### config.mk
export PLATFORM = ihp-sg13g2
export DESIGN_NAME = adder_result_collector
export DESIGN_NICKNAME = d
export VERILOG_FILES = /design/src/rtl/adder_result_collector.sv
export SDC_FILE = /design/constraint.sdc
export NUM_CORES = 1
export LEC_CHECK = 0
export ABC_AREA = 1
export BUFFER_PORTS_ARGS = -buffer_cell sg13g2_buf_1
export CAP_MARGIN = 20
export CORE_MARGIN = 25
export CORE_UTILIZATION = 40
export CTS_CLUSTER_SIZE = 5
export DETAILED_ROUTE_END_ITERATION = 10
export PLACE_DENSITY = 0.72
export SETUP_SLACK_MARGIN = 0.15
export SLEW_MARGIN = 20
export SYNTH_ARGS = -nofsm -noshare
export SYNTH_HDL_FRONTEND = slang
export SYNTH_SLANG_ARGS = --single-unit
export TNS_END_PERCENT = 5
### constraint.sdc
create_clock -name clk -period 2.5 [get_ports clk]
set_clock_uncertainty 0.15 [all_clocks]
set_input_delay 0.25 -clock clk [delete_from_list [all_inputs] [get_ports clk]]
set_output_delay 0.25 -clock clk [all_outputs]
set_load 0.01 [all_outputs]
### src/rtl/adder_result_collector.sv
// adder_result_collector
// Captures the half-adder stage result, checks its sign-extension format,
// counts carries and dropped words, and buffers accepted words in a small
// first-word-fall-through FIFO for valid/ready readout.
// Optional feature: define RESULT_ACC_EN to build the running-sum accumulator;
// without it acc is tied to zero and no accumulator register exists.
module adder_result_collector #(
  parameter int N     = 8,
  parameter int DEPTH = 4,
  parameter int CNT_W = 16,
  parameter int ACC_W = 24
) (
  input  logic                     clk,
  input  logic                     rst,
  input  logic                     in_valid,
  input  logic [N-1:0]             in_data,
  output logic                     in_ready,
  output logic                     out_valid,
  output logic [N-1:0]             out_data,
  input  logic                     out_ready,
  input  logic                     clr,
  output logic [CNT_W-1:0]         carry_cnt,
  output logic [CNT_W-1:0]         drop_cnt,
  output logic                     fmt_err,
  output logic [$clog2(DEPTH):0]   level,
  output logic [ACC_W-1:0]         acc
);

  localparam int PTR_W = $clog2(DEPTH);
  localparam int LVL_W = PTR_W + 1;
  localparam int HALF  = N / 2;
  localparam logic [LVL_W-1:0] FULL_LVL = LVL_W'(DEPTH);

  logic [N-1:0]       mem_q [DEPTH];
  logic [PTR_W-1:0]   rd_ptr_q, rd_ptr_d;
  logic [PTR_W-1:0]   wr_ptr_q, wr_ptr_d;
  logic [LVL_W-1:0]   level_q, level_d;
  logic [CNT_W-1:0]   carry_cnt_q, carry_cnt_d;
  logic [CNT_W-1:0]   drop_cnt_q, drop_cnt_d;
  logic               fmt_err_q, fmt_err_d;

  logic               push;
  logic               pop;
  logic               drop;
  logic [N-HALF-1:0]  upper;
  logic               fmt_bad;

  // Handshake qualifiers; ready comes only from the registered level so a
  // pop in the same cycle never opens the input when full.
  always_comb begin
    in_ready  = (level_q != FULL_LVL);
    out_valid = (level_q != '0);
    push      = in_valid && in_ready;
    pop       = out_valid && out_ready;
    drop      = in_valid && !in_ready;
    upper     = in_data[N-1:HALF];
    fmt_bad   = (upper != '0) && (upper != '1);
  end

  // FIFO pointer and occupancy next-state; push and pop together keep level.
  always_comb begin
    rd_ptr_d = rd_ptr_q;
    wr_ptr_d = wr_ptr_q;
    level_d  = level_q;
    if (pop) begin
      rd_ptr_d = rd_ptr_q + PTR_W'(1);
    end
    if (push) begin
      wr_ptr_d = wr_ptr_q + PTR_W'(1);
    end
    case ({push, pop})
      2'b10:   level_d = level_q + LVL_W'(1);
      2'b01:   level_d = level_q - LVL_W'(1);
      default: level_d = level_q;
    endcase
  end

  // Status next-state; clr overrides any event arriving in the same cycle and
  // both counters stick at their maximum instead of wrapping.
  always_comb begin
    carry_cnt_d = carry_cnt_q;
    drop_cnt_d  = drop_cnt_q;
    fmt_err_d   = fmt_err_q;
    if (clr) begin
      carry_cnt_d = '0;
      drop_cnt_d  = '0;
      fmt_err_d   = 1'b0;
    end else begin
      if (push && in_data[HALF] && (carry_cnt_q != '1)) begin
        carry_cnt_d = carry_cnt_q + CNT_W'(1);
      end
      if (drop && (drop_cnt_q != '1)) begin
        drop_cnt_d = drop_cnt_q + CNT_W'(1);
      end
      if (push && fmt_bad) begin
        fmt_err_d = 1'b1;
      end
    end
  end

  // Pointer, level and status registers; reset discards any in-flight words.
  always_ff @(posedge clk) begin
    if (rst) begin
      rd_ptr_q    <= '0;
      wr_ptr_q    <= '0;
      level_q     <= '0;
      carry_cnt_q <= '0;
      drop_cnt_q  <= '0;
      fmt_err_q   <= 1'b0;
    end else begin
      rd_ptr_q    <= rd_ptr_d;
      wr_ptr_q    <= wr_ptr_d;
      level_q     <= level_d;
      carry_cnt_q <= carry_cnt_d;
      drop_cnt_q  <= drop_cnt_d;
      fmt_err_q   <= fmt_err_d;
    end
  end

  // Storage array has no reset; a word is written only on an accepted push.
  always_ff @(posedge clk) begin
    if (!rst && push) begin
      mem_q[wr_ptr_q] <= in_data;
    end
  end

`ifdef RESULT_ACC_EN
  logic [ACC_W-1:0] acc_q, acc_d;

  // Accumulator next-state: unsigned (N/2+1)-bit sum of each accepted word, wrapping.
  always_comb begin
    acc_d = acc_q;
    if (clr) begin
      acc_d = '0;
    end else if (push) begin
      acc_d = acc_q + ACC_W'(in_data[HALF:0]);
    end
  end

  // Accumulator register.
  always_ff @(posedge clk) begin
    if (rst) begin
      acc_q <= '0;
    end else begin
      acc_q <= acc_d;
    end
  end

  assign acc = acc_q;
`else
  assign acc = '0;
`endif

  assign out_data  = mem_q[rd_ptr_q];
  assign carry_cnt = carry_cnt_q;
  assign drop_cnt  = drop_cnt_q;
  assign fmt_err   = fmt_err_q;
  assign level     = level_q;

endmodule

==> metrics, run 1 <==
WL final about 14000 um; DR WL/cell 21.3 um; failing checks fanout limit; iteration-0 DRC count of the detailed router 151; top cells by count, synth sg13g2_nand2_1, sg13g2_dfrbpq_1, sg13g2_nor2_1; leading cell type by number of instances after synthesis sg13g2_nand2_1; core region area 0.0171 mm^2; Port Buffers 58; Worst Hold End drop_cnt[9]$_SDFFE_PP0P_; CTS tree built; post-synthesis register bit count 74; highest ir drop seen on vdd roughly 0.011 V; placed wire-length estimate after detailed placement ~11000 um; RSZ-0062 raised after global routing yes; cell with the most instances on the worst path sg13g2_buf_1; leading cell types by total area after synthesis sg13g2_dfrbpq_1, sg13g2_nand2_1, sg13g2_nor2_1; leftover overflow at the end of global routing 0; Final Critical Period 2260 ps; cells after synthesis 485; number of buffer and inverter stages on the critical path 8; area growth from synthesis to final layout 21.9%; kind of end point of the critical path flip-flop; Initial DRT Pass Iterations 4; post-synth design cell area 0.00714 mm^2; Critical Path AT 2310 ps; fillers between 1000 and 1500; most used flip-flop cell after synthesis sg13g2_dfrbpq_1; count of pins over their slew limit 0; H-tree Lvls 4; overall routing resource usage 0.0573; CP peak stage delay 230 ps; first-pass GRT wire length between 20000 and 25000 um; number of synthesis warnings 1; number of global-route vias before repair around 3400; Die H 184 um; post-synth top area share 0.508; Cells after DPL 619; RD Place Congestion between 0.5 and 0.6; outcome finished, violations left; achievable clock frequency around 440 MHz; number of antenna diodes 0; register area share after synthesis 0.508; Max Fanout on Critical Path 4; Post-Route Utilization 0.509; Hold Startpoint clr; residual DRC count 0; number of buffers on the longest clock path 2; inserted tap cell count 0; total power draw approximately 3.4 mW; relative slew slack 0.907; clock transition time at the flip-flop clock pins of the worst setup and hold paths roughly 30 ps; Critical Path, Cell by Cell nand2_2 > nor3_2 > nand4_1 > nor3_2 > nand4_1 > buf_1 > buf_1 > buf_1 > buf_1 > buf_1 > buf_1 > buf_1 > buf_1 > xnor2_1 > nand3_1 > a21oi_2; number of standard-cell rows in the floorplan 34; worst-margin pin slew between 200 and 250 ps; antenna-violating nets left 0; DIE WIDTH roughly 180 um; Via Count 3407; Clk Latency, worst-skew pair roughly 330 ps; fin nets ~680; I/O pins 83; slowest cell on the critical path sg13g2_dfrbpq_1; Worst Hold Margin ~16 ps; Critical Path RT approximately 2600 ps; cts bufs inserted 17; Worst Hold Depth 4; Post-Syn Area per Cell approximately 15 um^2; origin of the critical flop-to-flop path carry_cnt[1]$_SDFFE_PP0P_; number of max-fanout violations in the final report 1; via-per-instance ratio between 5 and 6; P per Cell Area between 300 and 400 mW/mm^2; area enclosed by the die boundary between 0.03 and 0.04 mm^2; clock root buffer sg13g2_buf_4; biggest area consumer among synthesized cells sg13g2_dfrbpq_1; layout cell share with drive strength beyond 1 0.0586; setup TNS 0 ps; setup slack of the worst register-to-register path approximately 240 ps; number of clock sinks seen by CTS 74; Worst R2R Path Depth 16; maximum number of pins on one net before global-route repair 17; number of failing setup endpoints in the final timing report 0; worst setup path category flip-flop to flip-flop; hold violation count in the final report 0; Cell Count, Final, Fillers Out 666; post-synthesis cell type count 27; Hold Path Class input pin to flip-flop; RR Endpoint carry_cnt[12]$_SDFFE_PP0P_; number of antenna violations at the first check in global routing 0; share of the cycle needed by the critical path after routing 0.902; leakage power approximately 560 nW; startpoint type of the worst setup path flip-flop; kind of cell with the highest combined delay on the critical path simple AND/OR/NAND/NOR gates; Max Cap Violations 0; Starting Density 0.418
stage by stage:
stage / setup slack, ps / area (um^2)
2_1_floorplan: 674 / 7830
3_3_place_gp: 365 / 8060
3_5_place_dp: 255 / 8060
4_1_cts: 239 / 8550
5_1_grt: 23.8 / 8700
6_report: 244 / 8700
registers in the layout, indices dropped and copies added (netlist names), named ones only:
register and count:
carry_cnt 16, mem_q 32, drop_cnt 16, level 3
wr_ptr_q 2, fmt_err 1, rd_ptr_q 2
layer usage:
layer	global-route usage	routed length, um	vias to the layer above
Metal1	-	-	1864
Metal2	0.154	8290	1486
Metal3	0.0830	5590	57
Metal4	0	296	0
Metal5	0	0	-
repair_timing:
| item | 4_1_cts | 5_1_grt |
|---|---|---|
| endpoints found under the hold margin | 8 | 0 |
| gates resized for setup | 0 | 1 |
| setup endpoints to repair | 0 | 17 |
| setup buffers | 0 | 20 |
| hold buffers | 4 | 0 |
tightest hold or removal path, stage by stage:
cell and delay [ps]:
sg13g2_buf_1 50, sg13g2_nor2_1 80, sg13g2_nand2_1 60, sg13g2_nor2_1 30
cell usage in the layout, fill, tap and decap left out, drive strengths merged:
master,count
a21oi,30
a22oi,13
buf,122
dfrbpq,74
dlygate4sd3,4
inv,46
nand2,102
nand2b,3
nand3,38
nand4,4
nor2,57
nor2b,2
nor3,9
o21ai,41
tiehi,74
tielo,24
xnor2,22
xor2,1
how the worst max path moves through the flow:
stage	startpoint	to	slack, ps	cells past startpoint
floorplan	carry_cnt[1]$_SDFFE_PP0P_	carry_cnt[12]$_SDFFE_PP0P_	670	11
global placement	drop_cnt[1]$_SDFFE_PP0P_	drop_cnt[7]$_SDFFE_PP0P_	370	12
detailed placement	carry_cnt[1]$_SDFFE_PP0P_	carry_cnt[5]$_SDFFE_PP0P_	260	12
CTS	carry_cnt[1]$_SDFFE_PP0P_	carry_cnt[3]$_SDFFE_PP0P_	240	12
global route	carry_cnt[1]$_SDFFE_PP0P_	carry_cnt[12]$_SDFFE_PP0P_	20	16
finish	carry_cnt[1]$_SDFFE_PP0P_	carry_cnt[12]$_SDFFE_PP0P_	240	16
cell type report:
cell class / instances / area (um^2) / share of cell area
clock inverters: 6 / 32.7 / 0.00375
multi-input cells: 322 / 2870 / 0.330
inverters: 40 / 240 / 0.0275
clock buffers: 17 / 392 / 0.0450
flip-flops and latches: 74 / 3630 / 0.417
tie cells: 98 / 711 / 0.0817
repair buffers: 109 / 831 / 0.0955
where the power goes:
group	switching (mW)	internal (mW)	total (mW)
registers	0.0970	1.96	2.05
clock network	0.325	0.489	0.814
logic	0.348	0.206	0.553
total	0.769	2.65	3.42
logic make-up after synthesis:
family,count (synthesis),synth area share
flip-flops,74,0.508
AO/OA/AOI/OAI,84,0.111
buffers and inverters,87,0.0880
other,2,0.00203
XOR/XNOR,23,0.0468
AND/OR/NAND/NOR,215,0.245
Note: power is estimated with default switching activity, not from simulation.
==> inputs of run 2 (changes only) <==
--- a/config.mk
+++ b/config.mk
@@ -10,8 +10,8 @@
 export CAP_MARGIN = 20
 export CORE_MARGIN = 25
 export CORE_UTILIZATION = 40
-export CTS_CLUSTER_SIZE = 5
 export DETAILED_ROUTE_END_ITERATION = 10
+export MAX_ROUTING_LAYER = Metal4
 export PLACE_DENSITY = 0.72
 export SETUP_SLACK_MARGIN = 0.15
 export SLEW_MARGIN = 20
==> run 2 against run 1 <==
Effect of this change:
- the flow still finishes with violations (fanout limit)
- clock-buffer cell count stayed put
- power about the same
- worst setup slack got worse by 22 ps
- via count is 0.73% lower
- sequential power about the same
- critical path type unchanged
==> metrics, run 2 (same netlist as run 1, synthesis figures left out) <==
iteration-0 DRC count of the detailed router 151 (unchanged); count of pins over their slew limit 0 (unchanged); cell with the most instances on the worst path sg13g2_buf_1 (unchanged); RD Place Congestion 0.617 (was 0.500); number of antenna diodes 0 (unchanged); area enclosed by the die boundary 0.0337 mm^2 (unchanged); origin of the critical flop-to-flop path carry_cnt[1]$_SDFFE_PP0P_ (unchanged); worst setup path category flip-flop to flip-flop (unchanged); DR WL/cell 21.3 um (unchanged); cts bufs inserted 17 (unchanged); WL final 14200 um (unchanged); leftover overflow at the end of global routing 0 (unchanged); Critical Path, Cell by Cell nand2_2 > nor3_2 > nand4_1 > nor3_2 > nand4_1 > buf_1 > buf_1 > buf_1 > buf_1 > buf_1 > buf_1 > buf_1 > buf_1 > xnor2_1 > nand3_1 > a21oi_2 (unchanged); core region area 0.0171 mm^2 (unchanged); RSZ-0062 raised after global routing yes (unchanged); most frequent cells in the layout sg13g2_buf_1, sg13g2_nand2_1, sg13g2_dfrbpq_1, sg13g2_tiehi, sg13g2_nor2_1 (unchanged); fin nets 675 (unchanged); setup TNS 0 ps (unchanged); Max Fanout on Critical Path 4 (unchanged); RR Endpoint carry_cnt[12]$_SDFFE_PP0P_ (unchanged); via-per-instance ratio 5.08 (was 5.12); Storage cell area 0.00363 mm^2 (unchanged); Clk Latency, worst-skew pair 330 ps (about the same); H-tree Lvls 4 (unchanged); share of the cycle needed by the critical path after routing 0.911 (was 0.902); Hold Path Class input pin to flip-flop (unchanged); Via Count 3382 (was 3407); area growth from synthesis to final layout 21.9% (unchanged); I/O pins 83 (unchanged); first-pass GRT wire length 21800 um (about the same); capturing instance or port of the critical path carry_cnt[12]$_SDFFE_PP0P_ (unchanged); kind of end point of the critical path flip-flop (unchanged); P per Cell Area 393 mW/mm^2 (about the same); pre-CTS setup slack 255 ps (unchanged); failing checks fanout limit (unchanged); crit path from carry_cnt[1]$_SDFFE_PP0P_ (unchanged); most common library cell in the layout ignoring fill and taps sg13g2_buf_1 (unchanged); Multi-input gate area 0.00287 mm^2 (unchanged); number of clock sinks seen by CTS 74 (unchanged); DIE WIDTH 184 um (unchanged); residual DRC count 0 (unchanged); overall routing resource usage 0.0794 (was 0.0573); Worst R2R Path Depth 16 (unchanged); number of standard-cell rows in the floorplan 34 (unchanged); relative slew slack 0.903 (was 0.907); inserted tap cell count 0 (unchanged); Port Buffers 58 (unchanged); Critical Path RT 2560 ps (about the same); number of global-route vias before repair 3393 (was 3372); Cell Count, Final, Fillers Out 666 (unchanged); clock root buffer sg13g2_buf_4 (unchanged); placed wire-length estimate after detailed placement 10900 um (unchanged); number of antenna violations at the first check in global routing 0 (unchanged); Initial DRT Pass Iterations 4 (unchanged); Starting Density 0.418 (unchanged); outcome finished, violations left (unchanged); flip-flop count of the largest register, all copies and words added 32 (unchanged); number of buffer and inverter stages on the critical path 8 (unchanged); kind of cell with the highest combined delay on the critical path simple AND/OR/NAND/NOR gates (unchanged); number of failing setup endpoints in the final timing report 0 (unchanged); CP peak stage delay 230 ps (about the same); Final Critical Period 2280 ps (was 2260 ps); slack of the critical path 222 ps (was 244 ps); setup slack of the worst register-to-register path 220 ps (was 240 ps); fillers 1004 (unchanged); Die H 184 um (unchanged); achievable clock frequency 439 MHz (was 443 MHz); highest ir drop seen on vdd 0.0114 V (about the same); Critical Path AT 2340 ps (was 2310 ps); number of buffers on the longest clock path 2 (unchanged); startpoint type of the worst setup path flip-flop (unchanged); number of max-fanout violations in the final report 1 (unchanged); Max Cap Violations 0 (unchanged); number of stages on the worst setup path 16 (unchanged); CTS tree built (unchanged); hold violation count in the final report 0 (unchanged); clock transition time at the flip-flop clock pins of the worst setup and hold paths 30 ps (about the same); Worst Hold Margin 18.8 ps (was 15.9 ps); Cells after DPL 619 (unchanged); maximum number of pins on one net before global-route repair 17 (unchanged); layout cell share with drive strength beyond 1 0.0586 (unchanged); register with the most flip-flops mem_q (unchanged); slowest cell on the critical path sg13g2_dfrbpq_1 (unchanged); leakage power 556 nW (unchanged); worst-margin pin slew 242 ps (was 234 ps); antenna-violating nets left 0 (unchanged)
==> run 2: cell counts in the layout (fill, tap and decap cells not counted) <==
Identical to the previous run, type by type.
==> run 2: through the flow <==
stage / utilization / power [mW] / instance area, um^2
final: 0.509 / 3.42 / 8700
after global routing: 0.509 / 3.61 / 8700
after CTS: 0.501 / 3.46 / 8550
after detailed placement: 0.472 / 2.62 / 8060
after global placement: 0.472 / 2.60 / 8060
after floorplan: - / 2.43 / 7830
==> run 2: worst min-delay path by stage <==
stage | from | to | slack, ps | cells after the start
global route | in_data[2] | mem_q[0][2]$_DFFE_PP_ | 3 | 3
CTS | clr | drop_cnt[9]$_SDFFE_PP0P_ | 6 | 4
finish | clr | drop_cnt[9]$_SDFFE_PP0P_ | 20 | 4
detailed placement | mem_q[0][2]$_DFFE_PP_ | mem_q[0][2]$_DFFE_PP_ | 130 | 2
floorplan | mem_q[0][0]$_DFFE_PP_ | mem_q[0][0]$_DFFE_PP_ | 120 | 2
global placement | mem_q[2][2]$_DFFE_PP_ | mem_q[2][2]$_DFFE_PP_ | 130 | 2
==> run 2: what timing repair did <==
item / CTS / global route
hold buffers: 4 / 0
setup endpoints to repair: 0 / 17
gates resized for setup: 0 / 1
setup buffers: 0 / 20
hold endpoints to repair: 8 / 0
==> run 2: worst register-to-register path: stages (launching register included) <==
cell             delay, ps
sg13g2_dfrbpq_1        230
sg13g2_nand2_2         100
sg13g2_nor3_2          160
sg13g2_nand4_1         210
sg13g2_nor3_2          190
sg13g2_nand4_1         230
sg13g2_buf_1           120
sg13g2_buf_1            70
sg13g2_buf_1            70
sg13g2_buf_1            70
sg13g2_buf_1            70
sg13g2_buf_1            70
sg13g2_buf_1            70
sg13g2_buf_1            70
sg13g2_xnor2_1          70
sg13g2_nand3_1         110
sg13g2_a21oi_2          80
==> run 2: layer usage <==
layer / GRT usage / wire (um) / share of wire
Metal4: 0 / 191 / 0.013
Metal3: 0.0830 / 5600 / 0.40
Metal5: - / 0 / 0
Metal2: 0.154 / 8390 / 0.59
==> run 2: cell type report <==
cell class                      instances  area share
Sequential cell                        74       0.417
Multi-Input combinational cell        322       0.330
Timing Repair Buffer                  109      0.0955
Tie cell                               98      0.0817
Clock buffer                           17      0.0450
Inverter                               40      0.0275
Clock inverter                          6     0.00375
==> run 2: where the power goes <==
part | internal (mW) | switching [mW]
sequential | 1.96 | 0.0979
clock | 0.489 | 0.324
combinational | 0.206 | 0.349
==> inputs of run 3 (changes only) <==
==> constraint.sdc (replaced) <==
create_clock -name clk -period 2.32 [get_ports clk]
set_clock_uncertainty 0.15 [all_clocks]
set_input_delay 0.232 -clock clk [delete_from_list [all_inputs] [get_ports clk]]
set_output_delay 0.232 -clock clk [all_outputs]
set_load 0.01 [all_outputs]
==> run 3 against run 2 <==
Effect of this change:
- the flow still finishes with violations (fanout limit)
- first-iteration DRC count rose by 18%
- sequential power increased by 7%
- clock-buffer cell count did not move
- largest power group unchanged
- core utilization is 0.32 points higher
- critical path type unchanged
- largest cell class unchanged
- highest routed layer unchanged
==> metrics, run 3 (same netlist as run 1, synthesis figures left out) <==
DR WL/cell 20.2 um (was 21.3 um); number of antenna violations at the first check in global routing 0 (unchanged); Max Fanout on Critical Path 8 (was 4); Worst R2R Path Depth 13 (was 16); placed wire-length estimate after detailed placement 10500 um (was 10900 um); RD Place Congestion 0.619 (was 0.617); overall routing resource usage 0.0778 (was 0.0794); core region area 0.0171 mm^2 (unchanged); achievable clock frequency 467 MHz (was 439 MHz); Die H 184 um (unchanged); clock transition time at the flip-flop clock pins of the worst setup and hold paths 30 ps (about the same); Max Cap Violations 0 (unchanged); Worst Hold Depth 3 (was 4); RSZ-0062 raised after global routing yes (unchanged); Clk Latency, worst-skew pair 330 ps (about the same); Post-Route Utilization 0.512 (was 0.509); number of buffer and inverter stages on the critical path 3 (was 8); hold violation count in the final report 0 (unchanged); cts bufs inserted 17 (unchanged); post-layout instance area 0.00876 mm^2 (was 0.00870 mm^2); Hold Path Class input pin to flip-flop (unchanged); total power draw 3.68 mW (was 3.42 mW); number of antenna diodes 0 (unchanged); area growth from synthesis to final layout 22.7% (was 21.9%); WL final 13400 um (was 14200 um); RR Endpoint carry_cnt[6]$_SDFFE_PP0P_ (was carry_cnt[12]$_SDFFE_PP0P_); most frequent cells in the layout sg13g2_nand2_1, sg13g2_buf_1, sg13g2_tiehi (was sg13g2_buf_1, sg13g2_nand2_1, sg13g2_dfrbpq_1, sg13g2_tiehi, sg13g2_nor2_1); CP peak stage delay 220 ps (was 230 ps); number of global-route vias before repair 3465 (was 3393); Initial DRT Pass Iterations 4 (unchanged); number of buffers on the longest clock path 2 (unchanged); area enclosed by the die boundary 0.0337 mm^2 (unchanged); highest ir drop seen on vdd 0.00531 V (was 0.0114 V); Metal2 Routed Length 7960 um (was 8390 um); leakage power 549 nW (was 556 nW); relative slew slack 0.911 (was 0.903); residual DRC count 0 (unchanged); Hold Startpoint in_data[5] (was clr); iteration-0 DRC count of the detailed router 178 (was 151); leftover overflow at the end of global routing 0 (unchanged); fin nets 675 (unchanged); DR WL Metal3 5310 um (was 5600 um); number of max-fanout violations in the final report 1 (unchanged); I/O pins 83 (unchanged); number of clock sinks seen by CTS 74 (unchanged); slowest cell on the critical path sg13g2_dfrbpq_1 (unchanged); P per Cell Area 421 mW/mm^2 (was 393 mW/mm^2); kind of cell with the highest combined delay on the critical path simple AND/OR/NAND/NOR gates (unchanged); via-per-instance ratio 5.04 (was 5.08); CTS tree built (unchanged); number of failing setup endpoints in the final timing report 0 (unchanged); failing checks fanout limit (unchanged); worst-margin pin slew 223 ps (was 242 ps); worst setup path category flip-flop to flip-flop (unchanged); Critical Path RT 2380 ps (was 2560 ps); setup slack of the worst register-to-register path 180 ps (was 220 ps); outcome finished, violations left (unchanged); Port Buffers 58 (unchanged); startpoint type of the worst setup path flip-flop (unchanged); kind of end point of the critical path flip-flop (unchanged); origin of the critical flop-to-flop path carry_cnt[1]$_SDFFE_PP0P_ (unchanged); DIE WIDTH 184 um (unchanged); layout cell share with drive strength beyond 1 0.0661 (was 0.0586); Final Critical Period 2140 ps (was 2280 ps); Worst Hold End mem_q[0][5]$_DFFE_PP_ (was drop_cnt[9]$_SDFFE_PP0P_); most common library cell in the layout ignoring fill and taps sg13g2_nand2_1 (was sg13g2_buf_1); H-tree Lvls 4 (unchanged); inserted tap cell count 0 (unchanged); antenna-violating nets left 0 (unchanged); maximum number of pins on one net before global-route repair 17 (unchanged); Critical Path, Cell by Cell nand2_2 > nor3_2 > nand4_1 > buf_2 > nor3_2 > nand4_1 > nor3_2 > nand3_1 > buf_2 > buf_2 > nand3_1 > nand2_1 > nor2_1 (was nand2_2 > nor3_2 > nand4_1 > nor3_2 > nand4_1 > buf_1 > buf_1 > buf_1 > buf_1 > buf_1 > buf_1 > buf_1 > buf_1 > xnor2_1 > nand3_1 > a21oi_2); register with the most flip-flops mem_q (unchanged); wire length on Metal4 153 um (was 191 um); Critical Path AT 2200 ps (was 2340 ps); Via Count 3356 (was 3382); number of standard-cell rows in the floorplan 34 (unchanged); first-pass GRT wire length 21600 um (was 21800 um); count of pins over their slew limit 0 (unchanged); flip-flop count of the largest register, all copies and words added 32 (unchanged); Post-DP Area 0.00807 mm^2 (was 0.00806 mm^2); Starting Density 0.418 (unchanged); setup TNS 0 ps (unchanged); clock root buffer sg13g2_buf_4 (unchanged); share of the cycle needed by the critical path after routing 0.923 (was 0.911)
[run 3: cell count changes in the layout (fill, tap and decap cells not counted)]
cell                  delta
sg13g2_buf_1             -9
sg13g2_buf_2             +4
sg13g2_dfrbpq_1          -1
sg13g2_dfrbpq_2          +1
sg13g2_dlygate4sd3_1     +5
[run 3: final cells by class]
cell class,count,area (um^2)
multi-input cells,322,2870
inverters,40,240
tie cells,98,711
flip-flops and latches,74,3630
fillers,1021,8330
clock buffers,17,392
clock inverters,6,32.7
repair buffers,109,884
[run 3: repair_timing]
item | CTS | global route
endpoints found under the setup margin | 0 | 21
resized for setup | 0 | 4
endpoints found under the hold margin | 26 | 0
setup buffers | 0 | 14
hold buffers | 9 | 0
[run 3: worst reg2reg max path, delay by kind of cell, from the launching register on]
kind | cells | stage delay (ps)
AND/OR/NAND/NOR | 10 | 1260
flip-flops | 1 | 220
buffers and inverters | 3 | 380
[run 3: worst max-delay path by stage]
stage                                       endpoint                 startpoint  slack, ps  cells after the start
after floorplan           carry_cnt[12]$_SDFFE_PP0P_  carry_cnt[1]$_SDFFE_PP0P_        490                     11
after global placement     carry_cnt[6]$_SDFFE_PP0P_  carry_cnt[1]$_SDFFE_PP0P_        260                     12
after detailed placement   carry_cnt[6]$_SDFFE_PP0P_  carry_cnt[0]$_SDFFE_PP0P_        180                     12
after CTS                  carry_cnt[6]$_SDFFE_PP0P_  carry_cnt[0]$_SDFFE_PP0P_        170                     12
after global routing       carry_cnt[7]$_SDFFE_PP0P_  carry_cnt[1]$_SDFFE_PP0P_        -10                     13
final                      carry_cnt[6]$_SDFFE_PP0P_  carry_cnt[1]$_SDFFE_PP0P_        180                     13
[run 3: stage by stage]
stage / instances / hold slack (ps) / setup WS (ps)
floorplan: 581 / 118 / 494
global placement: 620 / 128 / 258
detailed placement: 620 / 131 / 179
CTS: 652 / 8.10 / 168
global route: 666 / 14.3 / -10.3
finish: 666 / 26.2 / 178
[run 3: report_power, final]
part           internal, mW  switching (mW)
combinational         0.226           0.377
sequential             2.11           0.101
clock                 0.527           0.341
total                  2.86           0.819
[run 3: metal layers]
layer   vias up  track usage  part of all wire
Metal1     1872            -                 -
Metal2     1448        0.151              0.59
Metal3       36       0.0814              0.40
Metal4        0            0             0.011
Metal5        -            -                 0
